### src/rtl/ae_defs.sv
// Shared autoencoder control-path definitions: opcodes, sequencer states and
// default instruction field layout.
package ae_defs;

    localparam int unsigned OP_W   = 4;
    localparam int unsigned ADDR_W = 8;

    localparam logic [OP_W-1:0] OP_ADD    = 4'b0000;
    localparam logic [OP_W-1:0] OP_SUB    = 4'b0001;
    localparam logic [OP_W-1:0] OP_MUL    = 4'b0010;
    localparam logic [OP_W-1:0] OP_MEMW   = 4'b0011;
    localparam logic [OP_W-1:0] OP_MEMSEL = 4'b0100;
    localparam logic [OP_W-1:0] OP_SIG    = 4'b0101;
    localparam logic [OP_W-1:0] OP_RELU   = 4'b0110;
    localparam logic [OP_W-1:0] OP_DSIG   = 4'b0111;
    localparam logic [OP_W-1:0] OP_HALT   = 4'b1110;
    localparam logic [OP_W-1:0] OP_NOP    = 4'b1111;

    // Field LSB offsets for the default word layout (opcode MSB first)
    localparam int unsigned FLD_B_LSB  = 0;
    localparam int unsigned FLD_A_LSB  = ADDR_W;
    localparam int unsigned FLD_D_LSB  = 2 * ADDR_W;
    localparam int unsigned FLD_OP_LSB = 3 * ADDR_W;

    typedef enum logic [2:0] {
        ST_IDLE,
        ST_FETCH,
        ST_CAPTURE,
        ST_ISSUE,
        ST_DONE
    } seq_state_e;

endpackage

### src/rtl/instr_seq.sv
// Instruction sequencer: fetches words from a synchronous ROM, splits them into
// opcode plus three addresses and issues them one at a time to the control unit.
module instr_seq
    import ae_defs::*;
#(
    parameter int unsigned OP_WIDTH    = 4,
    parameter int unsigned ADDR_WIDTH  = 8,
    parameter int unsigned PC_WIDTH    = 8,
    parameter int unsigned INSTR_WIDTH = OP_WIDTH + 3 * ADDR_WIDTH
) (
    input  logic                   clk,
    input  logic                   rst_n,
    input  logic                   start,
    input  logic                   stall,
    output logic [PC_WIDTH-1:0]    imem_addr,
    input  logic [INSTR_WIDTH-1:0] imem_rdata,
    output logic [OP_WIDTH-1:0]    opcode,
    output logic [ADDR_WIDTH-1:0]  addr_d,
    output logic [ADDR_WIDTH-1:0]  addr_a,
    output logic [ADDR_WIDTH-1:0]  addr_b,
    output logic                   instr_valid,
    output logic                   busy,
    output logic                   done,
    output logic                   err
);

    localparam int unsigned OP_LSB = 3 * ADDR_WIDTH;
    localparam int unsigned D_LSB  = 2 * ADDR_WIDTH;
    localparam int unsigned A_LSB  = ADDR_WIDTH;
    localparam logic [OP_WIDTH-1:0] HALT = OP_WIDTH'(OP_HALT);
    localparam logic [OP_WIDTH-1:0] NOP  = OP_WIDTH'(OP_NOP);

    seq_state_e state, state_nxt;

    logic [PC_WIDTH-1:0]   pc, pc_nxt;
    logic                  err_nxt;
    logic [OP_WIDTH-1:0]   opcode_nxt;
    logic [ADDR_WIDTH-1:0] addr_d_nxt, addr_a_nxt, addr_b_nxt;
    logic [OP_WIDTH-1:0]   rd_op;

    assign rd_op     = imem_rdata[OP_LSB +: OP_WIDTH];
    assign imem_addr = pc;

    // State register
    always_ff @(posedge clk or negedge rst_n) begin
        if (!rst_n) begin
            state <= ST_IDLE;
        end else begin
            state <= state_nxt;
        end
    end

    // Next-state and next-register values
    always_comb begin
        state_nxt  = state;
        pc_nxt     = pc;
        err_nxt    = err;
        opcode_nxt = opcode;
        addr_d_nxt = addr_d;
        addr_a_nxt = addr_a;
        addr_b_nxt = addr_b;
        case (state)
            ST_IDLE: begin
                if (start) begin
                    pc_nxt    = '0;
                    err_nxt   = 1'b0;
                    state_nxt = ST_FETCH;
                end
            end
            ST_FETCH: begin
                state_nxt = ST_CAPTURE;
            end
            ST_CAPTURE: begin
                // HALT is consumed here and never reaches the outputs
                if (rd_op == HALT) begin
                    state_nxt = ST_DONE;
                end else begin
                    opcode_nxt = rd_op;
                    addr_d_nxt = imem_rdata[D_LSB +: ADDR_WIDTH];
                    addr_a_nxt = imem_rdata[A_LSB +: ADDR_WIDTH];
                    addr_b_nxt = imem_rdata[0 +: ADDR_WIDTH];
                    state_nxt  = ST_ISSUE;
                end
            end
            ST_ISSUE: begin
                if (!stall) begin
                    opcode_nxt = NOP;
                    // Last address without HALT: flag overflow instead of wrapping
                    if (pc == '1) begin
                        err_nxt   = 1'b1;
                        state_nxt = ST_DONE;
                    end else begin
                        pc_nxt    = pc + PC_WIDTH'(1);
                        state_nxt = ST_FETCH;
                    end
                end
            end
            ST_DONE: begin
                state_nxt = ST_IDLE;
            end
            default: begin
                state_nxt = ST_IDLE;
            end
        endcase
    end

    // Datapath and registered status outputs, derived from the next state
    always_ff @(posedge clk or negedge rst_n) begin
        if (!rst_n) begin
            pc          <= '0;
            err         <= 1'b0;
            opcode      <= NOP;
            addr_d      <= '0;
            addr_a      <= '0;
            addr_b      <= '0;
            instr_valid <= 1'b0;
            busy        <= 1'b0;
            done        <= 1'b0;
        end else begin
            pc          <= pc_nxt;
            err         <= err_nxt;
            opcode      <= opcode_nxt;
            addr_d      <= addr_d_nxt;
            addr_a      <= addr_a_nxt;
            addr_b      <= addr_b_nxt;
            instr_valid <= (state_nxt == ST_ISSUE);
            busy        <= (state_nxt == ST_FETCH) || (state_nxt == ST_CAPTURE)
                           || (state_nxt == ST_ISSUE);
            done        <= (state_nxt == ST_DONE);
        end
    end

endmodule

### config.mk
export PLATFORM = asap7
export DESIGN_NAME = instr_seq
export DESIGN_NICKNAME = d
export VERILOG_FILES = /design/src/rtl/ae_defs.sv /design/src/rtl/instr_seq.sv
export SDC_FILE = /design/constraint.sdc
export NUM_CORES = 1
export LEC_CHECK = 0
export ABC_AREA = 1
export ABC_CLOCK_PERIOD_IN_PS = 230
export BUFFER_PORTS_ARGS = -buffer_cell BUFx2_ASAP7_75t_R
export CAP_MARGIN = 25
export CORE_MARGIN = 1.5
export CORE_UTILIZATION = 54
export CORNER = BC
export CTS_BUF_LIST = BUFx4_ASAP7_75t_R
export DETAILED_ROUTE_END_ITERATION = 8
export PLACE_DENSITY = 0.91
export REMOVE_ABC_BUFFERS = 1
export SLEW_MARGIN = 0
export SYNTH_ARGS = -nofsm -noshare
export SYNTH_HDL_FRONTEND = slang
export SYNTH_SLANG_ARGS = --single-unit
### constraint.sdc
# times in ps, capacitances in fF
create_clock -name clk -period 230 [get_ports clk]
set_clock_uncertainty 5 [all_clocks]
set_input_delay 46 -clock clk [delete_from_list [all_inputs] [get_ports clk]]
set_output_delay 46 -clock clk [all_outputs]
set_load 2 [all_outputs]
Word level (Yosys, flattened, before mapping)
Cells that the tools add are included.
{"block": "totals", "regBits": 43, "elab_cells": 51, "output_inout_bits": 40, "inputBits": 32}
{"block": "op_classes", "add_sub_neg": 1, "eq_ne": 14, "n_bitwise": 1, "n_mux": 16, "reduce_logical": 9}
{"cell": "two-way mux 8 bit", "count": 3}
{"cell": "one-hot mux 8 bit (2 select lines)", "count": 1}
{"cell": "equality test 3 x 2 -> 1 bit (second input constant)", "count": 4}
{"cell": "two-way mux 3 bit", "count": 4}
{"cell": "one-hot mux 3 bit (4 select lines)", "count": 1}
{"cell": "inequality test 2 bit (second input constant)", "count": 5}
{"cell": "adder 8 x 1 -> 8 bit (second input constant)", "count": 1}
{"cell": "equality test 8 bit (second input constant)", "count": 1}
{"cell": "two-way mux 4 bit", "count": 2}
{"cell": "one-hot mux 4 bit (2 select lines)", "count": 1}
{"cell": "AND reduction 4 bit", "count": 2}
{"cell": "equality test 3 x 1 -> 1 bit (second input constant)", "count": 2}
{"cell": "equality test 4 bit (second input constant)", "count": 1}
{"cell": "nonzero test 2 bit", "count": 2}
{"cell": "equality test 3 bit (second input constant)", "count": 1}
{"cell": "logical NOT 3 bit", "count": 1}
{"cell": "two-way mux 1 bit", "count": 3}
{"cell": "AND reduction 3 bit", "count": 1}
{"cell": "logical OR 1 bit", "count": 2}
{"cell": "one-hot mux 1 bit (2 select lines)", "count": 1}
{"cell": "AND reduction 2 bit", "count": 1}
{"cell": "NOT 1 bit", "count": 1}

Logic depth before layout (Yosys ltp)
Gate-level depths: netlist of run 1.
{"block": "logic_depth", "ltp_word": 7, "mapped_depth": 8, "depth_no_buf": 8}

Least setup slack after synthesis of run 1
Ideal clock, no wire load.
{"block": "synth_path", "path_type": "register -> register", "from": "register done (netlist name)", "to": "register pc[0] (netlist: imem_addr[0])", "required_time_ps": 209.9, "setup_ps": 15.1, "period_less_slack_ps": 202.1, "arrival_time_ps": 182.0, "path_slack_ps": 27.9, "path_stages_with_launch": 8, "n_path_buf": 0, "cell_sequence": "DFFASRHQNx1 -> NAND2x2 -> NOR2x2 -> INVx1 -> AOI21x1 -> OAI21x1 -> NAND2x1 -> NAND2x1"}
{"element": "end signal, assigned", "line_no": "instr_seq.sv:120", "rtl": "pc <= pc_nxt;"}
{"element": "end, declared", "line_no": "instr_seq.sv:35", "rtl": "logic [PC_WIDTH-1:0] pc, pc_nxt;"}

==> metrics, run 1 <==
critical-path cell list=NAND2x2 -> NOR2x2 -> NAND2x2 -> NAND3x2 -> AOI21x1 -> NAND2x1 -> NAND2x1; final WL=620 um; Max-slew headroom=0.702; CTS H-tree lvls=2; Req. time, crit path=253 ps; critical path arrival=242 ps; CP Max Fanout=8; Core Area=58.0 um^2; sw power=0.000618 W; DP Wirelength=510 um; reg-to-reg slack, setup=11 ps; Avg Cell Area, Syn=0.138 um^2; Antenna Nets Post-Route=0; CP Class=reg -> reg; CP max stage cell=DFFASRHQNx1; Post-Synthesis Cells=232; #FFs+latches synth=42; Seq pwr share=0.356; WL/cell=1.52 um; setup violators final=0; maximum buffer depth of the clock tree=2; clock sink count=42; vias in the first global route=2183; CP Capture Type=flip-flop; ratio of cells with drive above 1 in the final layout=0.282; drt first pass iters=3; cts hold-fix bufs=0; Clk pwr share=0.100; first-pass GRT wire length=999 um; antenna cells=0; Netlist cell types=25; crit path buf inv count=0; pin slew with the least headroom to its limit=95.4 ps; Post-CTS Setup Repair Bufs=0; max frequency=4.56 GHz; fin nets=383; CTS resizes=0; Finished Core Util=0.712; TritonCTS clock tree=done; Pint=0.000797 W; status=complete, no violations; max cap viols=0; worst vdd ir=8.62 mV; vias per std cell=5.56; final period utilization=0.953; Top Family by Delay on Critical Path=simple AND/OR/NAND/NOR gates; HP Class=in -> reg; Pleak=18.5 nW; I/O pin count=72; sequential-to-total area share from yosys stat=0.497; die area=114 um^2; clock-pin transition on the worst setup and hold timing paths=18 ps; Starting Density=0.552; Routability Congestion=0.509; Logic pwr share=0.544; Sw Ratio=0.437; Congestion Overflow GR=0; CTS buffer count=5; asr flop ratio synth=1.00; total number of vias=2262; gr usage total=0.0680; Post-synth top cells=INVx1, DFFASRHQNx1, NAND2x1, NOR2x1, AO21x1; Yosys Warn Count=1; width of the die=10.7 um; Final min period=219 ps; final hold slack=10.1 ps; max-slew violations=0; Main synth FF type=DFFASRHQNx1; drt initial violations=68; CTS Root Cell=BUFx4; I/O Buffers=71; dominant cells by area after synthesis=DFFASRHQNx1, NAND2x1, NOR2x1, AO21x1, INVx1; most frequent cell after synthesis=INVx1; drt drc=0; largest net degree at the start of global routing=50; Worst-Skew Late Latency=42 ps; CP Launch Type=flip-flop; layout overhead on the synthesized area=29.0%; Mapped Area=32.0 um^2; Synth area leader=DFFASRHQNx1; RSZ-0062 raised after global routing=no; row count=28; delay of the slowest cell on the worst path=64 ps; final hold vios=0; Die Y=10.7 um; PwrDens=34300 nW/um^2; top cell type's share of synthesized area=0.497
## flip-flops by register name, indices dropped and copies added (netlist names)
name / cells
imem_addr: 8
opcode: 4
addr_d: 8
addr_b: 8
err: 1
instr_valid: 1
busy: 1
addr_a: 8
state: 2
done: 1
## per-layer routing
metal | GRT usage | up-vias | routed length, um
M1 | - | 897 | -
M2 | 0.152 | 1183 | 230
M3 | 0.133 | 146 | 291
M4 | 0.0233 | 36 | 67
M5 | 0.0245 | 0 | 30
M6 | 0 | 0 | 0
M7 | 0 | - | 0
## cells by family after synthesis
| kind of cell | after synthesis | share of synthesized area |
|---|---|---|
| simple gates | 93 | 0.289 |
| other cells | 1 | 0.00137 |
| compound gates | 39 | 0.123 |
| buf+inv | 57 | 0.0884 |
| flops | 42 | 0.497 |
## final timing paths
path,startpoint,end,cells after the start
worst min register to register,opcode[3]$_DFFE_PN1P_,opcode[3]$_DFFE_PN1P_,1
max in group asynchronous,rst_n,addr_a[5]$_DFFE_PN0P_,2
worst max-delay path,done$_DFF_PN0_,imem_addr[4]$_DFFE_PN0P_,7
worst max register to register,done$_DFF_PN0_,imem_addr[4]$_DFFE_PN0P_,7
worst min-delay path,imem_rdata[19],addr_d[3]$_DFFE_PN0P_,2
min in group asynchronous,rst_n,addr_b[7]$_DFFE_PN0P_,1
## cell usage in the layout, fill, tap and decap left out, drive strengths merged
cell       netlist  layout
OR4              2       2
TIEHI            1      42
AO21            24      24
AOI22            4       4
NOR2            34      34
BUF              6      82
OAI21            6       6
AND2             3       3
DFFASRHQN       42      42
AOI21            4       4
NAND3            6       6
OA21             1       1
AND3             7       7
NAND2           36      36
INV             51      53
AND4             1       1
OR2              1       1
NOR3             3       3
## area by class of cell
class	instances	area, um^2
Clock buffer	5	0.510
Clock inverter	2	0.117
Fill cell	332	16.7
Inverter	51	2.30
Multi-Input combinational cell	132	13.2
Sequential cell	42	15.9
Tap cell	56	1.63
Tie cell	42	1.84
Timing Repair Buffer	77	5.76
## stage by stage
step | instances | setup TNS, ps | area [um^2] | setup WS [ps] | power, W
floorplan | 267 | -1701 | 33.3 | -89.3 | 0.00108
global placement | 400 | 0 | 40.7 | 20.5 | 0.00127
detailed placement | 400 | 0 | 40.7 | 13.4 | 0.00128
CTS | 407 | 0 | 41.3 | 10.7 | 0.00142
global route | 407 | 0 | 41.3 | 2.90 | 0.00147
finish | 407 | 0 | 41.3 | 10.8 | 0.00141
## worst register-to-register path: stages, from the launching register on
cell and delay [ps]:
DFFASRHQNx1 64, NAND2x2 28, NOR2x2 19, NAND2x2 21
NAND3x2 11, AOI21x1 34, NAND2x1 13, NAND2x1 10
## power groups by stage
stage          combinational (W)  sequential, W  clock [W]
2_1_floorplan           0.000572       0.000510          0
3_3_place_gp            0.000762       0.000509          0
3_5_place_dp            0.000774       0.000510          0
4_1_cts                 0.000775       0.000504   0.000144
5_1_grt                 0.000806       0.000510   0.000149
6_report                0.000770       0.000503   0.000142
(Power assumes the default switching activity.)
==> inputs of run 2 (changes only) <==
CORE_UTILIZATION = 33   (was 54)
PLACE_DENSITY = 0.64   (was 0.91)
==> run 2 against run 1 <==
Compared with the run above:
- final cell count grew 4.4%
- sequential power hardly changed
- clock power increased by 14%
- sequential share of layout area decreased by 0.64 points
- utilization shrank 27 points
- via count up 1.9%
- global-route usage decreased by 2.0 points
- critical path depth unchanged
- largest cell class unchanged
- largest power group unchanged
==> metrics, run 2 (synthesized netlist as in run 1, its figures left out) <==
CP Class=reg -> reg; ratio of cells with drive above 1 in the final layout=0.286; row count=36; final hold slack=8.48 ps; drt drc=0; gr usage total=0.0484; # fillers=519; Pleak=18.8 nW; layout overhead on the synthesized area=31.2%; CP Launch Type=flip-flop; total number of vias=2304; drt initial violations=23; setup violators final=0; Starting Density=0.335; CTS buffer count=5; Die Y=12.8 um; first-pass GRT wire length=1040 um; die area=165 um^2; largest net degree at the start of global routing=44; antenna cells=0; max-slew violations=0; status=complete, no violations; Seq. cell area=15.9 um^2; vias in the first global route=2135; WL M2=285 um; pre-CTS setup slack=14.0 ps; Routability Congestion=0.497; final WL=654 um; max cap viols=0; Antenna Nets Post-Route=0; max frequency=4.58 GHz; vias per std cell=5.42; setup ws final=11.4 ps; PwrDens=34200 nW/um^2; Worst-Skew Late Latency=42 ps; I/O pin count=72; CTS H-tree lvls=2; CP Capture Type=flip-flop; CTS resizes=0; width of the die=12.8 um; Congestion Overflow GR=0; area of the multi-input gates=13.2 um^2; CP max stage cell=DFFASRHQNx1; final hold vios=0; Post-CTS Setup Repair Bufs=0; Final min period=219 ps; reg-to-reg slack, setup=11 ps; RSZ-0062 raised after global routing=no; WL/cell=1.54 um; Req. time, crit path=255 ps; worst vdd ir=7.77 mV; CTS Root Cell=BUFx4; pin slew with the least headroom to its limit=152 ps; most frequent cells in the layout=BUFx2, INVx1, DFFASRHQNx1, TIEHIx1, NAND2x1; critical-path cell list=NAND2x2 -> NOR2x2 -> NAND2x2 -> NAND3x2 -> AOI21x1 -> NAND2x1 -> NAND2x1; crit path buf inv count=0; final period utilization=0.950; fin nets=384; maximum buffer depth of the clock tree=2; cts hold-fix bufs=0; HP Class=in -> reg; Power Total=0.00144 W; critical path arrival=243 ps; clock-pin transition on the worst setup and hold timing paths=20 ps; Top Family by Delay on Critical Path=simple AND/OR/NAND/NOR gates; routed wl M4=67 um; CP Max Fanout=8; delay of the slowest cell on the worst path=64 ps; M3 routed WL=269 um; clock sink count=42; TritonCTS clock tree=done; Core Area=95.5 um^2; most common cell after layout, fill and taps aside=BUFx2; I/O Buffers=71; DP Wirelength=516 um; drt first pass iters=3; Max-slew headroom=0.526
-- run 2: changes by cell type in the layout (fill, tap and decap cells not counted), sizes merged --
cell	change
BUF	+2
-- run 2: worst register-to-register path: cells and delay by family (launching register included) --
| family | cells | stage delay (ps) |
|---|---|---|
| and+or+nand+nor | 6 | 104 |
| DFF | 1 | 64 |
| AOI/OAI and AO/OA | 1 | 34 |
-- run 2: per-layer routing --
metal  global-route usage  share of wire  vias to the layer above
M1                      -              -                      899
M2                  0.120           0.44                     1236
M5                 0.0186          0.049                        0
M7                      0              0                        -
M3                 0.0815           0.41                      137
M6                      0              0                        0
M4                 0.0200           0.10                       32
-- run 2: area by class of cell --
| type | count | area share |
|---|---|---|
| Clock buffer | 6 | 0.0146 |
| Clock inverter | 2 | 0.00382 |
| Inverter | 51 | 0.0549 |
| Multi-Input combinational cell | 132 | 0.315 |
| Sequential cell | 42 | 0.379 |
| Tap cell | 72 | 0.0500 |
| Tie cell | 42 | 0.0438 |
| Timing Repair Buffer | 78 | 0.139 |
-- run 2: power breakdown --
| part | internal (W) | total, W | leakage (nW) | switching [W] |
|---|---|---|---|---|
| sequential | 0.000414 | 0.000504 | 4.74 | 0.0000900 |
| combinational | 0.000329 | 0.000770 | 13.5 | 0.000440 |
| clock | 0.0000676 | 0.000162 | 0.571 | 0.0000948 |
-- run 2: path summary, 6_finish.rpt --
check / start / to / cells after the start
max: done$_DFF_PN0_ / imem_addr[1]$_DFFE_PN0P_ / 7
min: imem_rdata[6] / addr_b[6]$_DFFE_PN0P_ / 2
max reg2reg: done$_DFF_PN0_ / imem_addr[1]$_DFFE_PN0P_ / 7
min reg2reg: opcode[3]$_DFFE_PN1P_ / opcode[3]$_DFFE_PN1P_ / 1
max in group asynchronous: rst_n / opcode[2]$_DFFE_PN1P_ / 1
min in group asynchronous: rst_n / addr_a[5]$_DFFE_PN0P_ / 1
-- run 2: stage by stage --
step	cell area [um^2]	instances	TNS, ps	utilization
final	42.0	425	0	0.440
after global routing	42.0	425	0	0.440
after CTS	42.0	425	0	0.440
after detailed placement	41.2	417	0	0.431
after global placement	41.2	417	0	0.431
after floorplan	33.3	267	-1701	-
==> inputs of run 3 (changes only) <==
ABC_AREA = 0   (was 1)
PLACE_DENSITY = 0.65   (was 0.64)
==> run 3 against run 2 <==
Compared with the run above:
- maximum frequency rose by 0.91%
- area after synthesis fell by 8.8%
- die area fell by 6.8%
- flip-flop and latch count did not move
- critical path depth fell by 2
- utilization rose by 1.7 points
- via count rose by 1.8%
- non-clock buffer count rose by 5
- combinational power fell by 14%
- highest routed layer unchanged
- final area fell by 6.8%
- total power fell by 13%
- final cell count fell by 7.5%
==> metrics, run 3 <==
antenna cells=0; first-pass GRT wire length=1030 um; status=complete, no violations; fin nets=356; I/O pin count=72; dominant cells by area after synthesis=DFFASRHQNx1, AO21x1, AND3x1, INVx1, AOI21x1; Mapped Area=29.2 um^2; row count=34; # fillers=448; max cap viols=0; pin slew with the least headroom to its limit=66.0 ps; final hold vios=0; HP Class=in -> async; Power Total=0.00126 W; PwrDens=32100 nW/um^2; ratio of cells with drive above 1 in the final layout=0.342; Pleak=17.8 nW; Finished Core Util=0.456; critical path arrival=242 ps; CTS Root Cell=BUFx4; Yosys Warn Count=1; clock-pin transition on the worst setup and hold timing paths=18 ps; Top Family by Delay on Critical Path=simple AND/OR/NAND/NOR gates; vias per std cell=5.97; Avg Cell Area, Syn=0.144 um^2; Die Y=12.4 um; CP Max Fanout=10; Final Non-Filler Cells=393; CP Launch Type=flip-flop; max frequency=4.62 GHz; CTS buffer count=5; largest net degree at the start of global routing=31; #FFs+latches synth=42; Max-slew headroom=0.794; final WL=661 um; CTS H-tree lvls=2; Synth area leader=DFFASRHQNx1; WL/cell=1.68 um; Core Area=85.8 um^2; top cell type's share of synthesized area=0.545; die area=154 um^2; CP Class=reg -> reg; Netlist cell types=29; Routability Congestion=0.484; max-slew violations=0; Post-synth top cells=INVx1, DFFASRHQNx1, AO21x1, AND3x1, BUFx2; sequential-to-total area share from yosys stat=0.545; CP max stage cell=DFFASRHQNx1; drt drc=0; DP Wirelength=507 um; most frequent cells in the layout=BUFx2, INVx1, DFFASRHQNx1, TIEHIx1, AO21x1; Worst path most repeated cell=AO221x2; total number of vias=2345; most frequent cell after synthesis=INVx1; setup violators final=0; worst vdd ir=6.32 mV; width of the die=12.4 um; CP Capture Type=flip-flop; Antenna Nets Post-Route=0; Starting Density=0.340; gr usage total=0.0511; Req. time, crit path=255 ps; I/O Buffers=71; final period utilization=0.942; clock sink count=42; dpl cells=384; delay of the slowest cell on the worst path=45 ps; crit path buf inv count=0; asr flop ratio synth=1.00; drt initial violations=71; RSZ-0062 raised after global routing=no; drt first pass iters=3; most common cell after layout, fill and taps aside=BUFx2; critical-path cell list=OR5x1 -> OR4x1 -> AO221x2 -> NAND2x1 -> AO221x2; vias in the first global route=2177; Congestion Overflow GR=0; Worst-Skew Late Latency=42 ps; Post-CTS Setup Repair Bufs=0; Post-Synthesis Cells=203; TritonCTS clock tree=done; Main synth FF type=DFFASRHQNx1; Final min period=217 ps; layout overhead on the synthesized area=34.0%; maximum buffer depth of the clock tree=2
==> run 3: cells by family after synthesis <==
family | count (synthesis) | synth area share
compound gates | 52 | 0.190
buf+inv | 56 | 0.0964
flops | 42 | 0.545
other cells | 1 | 0.00150
simple gates | 52 | 0.167
==> run 3: stage by stage <==
stage	setup TNS (ps)	area, um^2	setup slack (ps)	hold slack, ps
2_1_floorplan	-389	30.2	-20.1	15.2
3_3_place_gp	0	38.3	11.3	34.8
3_5_place_dp	0	38.3	7.17	34.7
4_1_cts	0	39.0	6.18	0.972
5_1_grt	0	39.1	8.53	10.6
6_report	0	39.1	13.4	11.6
==> run 3: repair_timing <==
action | 4_1_cts | 5_1_grt
hold endpoints to repair | 0 | 1
setup endpoints to repair | 0 | 1
hold buffers | 0 | 1
resized for setup | 0 | 1
==> run 3: path summary, 6_finish.rpt <==
path	start	end	slack, ps	cells past startpoint
min	rst_n	addr_d[5]$_DFFE_PN0P_	12	2
min in group clk	imem_rdata[24]	opcode[0]$_DFFE_PN1P_	12	2
max reg2reg	imem_addr[4]$_DFFE_PN0P_	imem_addr[5]$_DFFE_PN0P_	13	5
max	imem_addr[4]$_DFFE_PN0P_	imem_addr[5]$_DFFE_PN0P_	13	5
min reg2reg	err$_DFFE_PN0P_	err$_DFFE_PN0P_	36	1
max in group asynchronous	rst_n	addr_a[1]$_DFFE_PN0P_	148	3
==> run 3: power breakdown <==
part	internal, W	switching (W)
combinational	0.000298	0.000368
sequential	0.000401	0.0000366
clock	0.0000653	0.0000862
total	0.000765	0.000491
==> run 3: per-layer routing <==
layer,global-route usage,routed length [um],vias to the layer above,share of wire
M7,0,0,-,0
M4,0.0223,68,35,0.10
M6,0,0,0,0
M1,-,-,872,-
M5,0.0148,32,0,0.048
M3,0.0948,285,151,0.43
M2,0.120,275,1287,0.42
==> run 3: area by class of cell <==
cell class / count / area, um^2 / area share
multi-input cells: 104 / 10.4 / 0.266
flip-flops and latches: 42 / 15.9 / 0.407
clock buffers: 6 / 0.612 / 0.0157
clock inverters: 2 / 0.117 / 0.00298
well taps: 68 / 1.98 / 0.0507
repair buffers: 83 / 6.21 / 0.159
inverters: 46 / 2.01 / 0.0514
tie cells: 42 / 1.84 / 0.0470
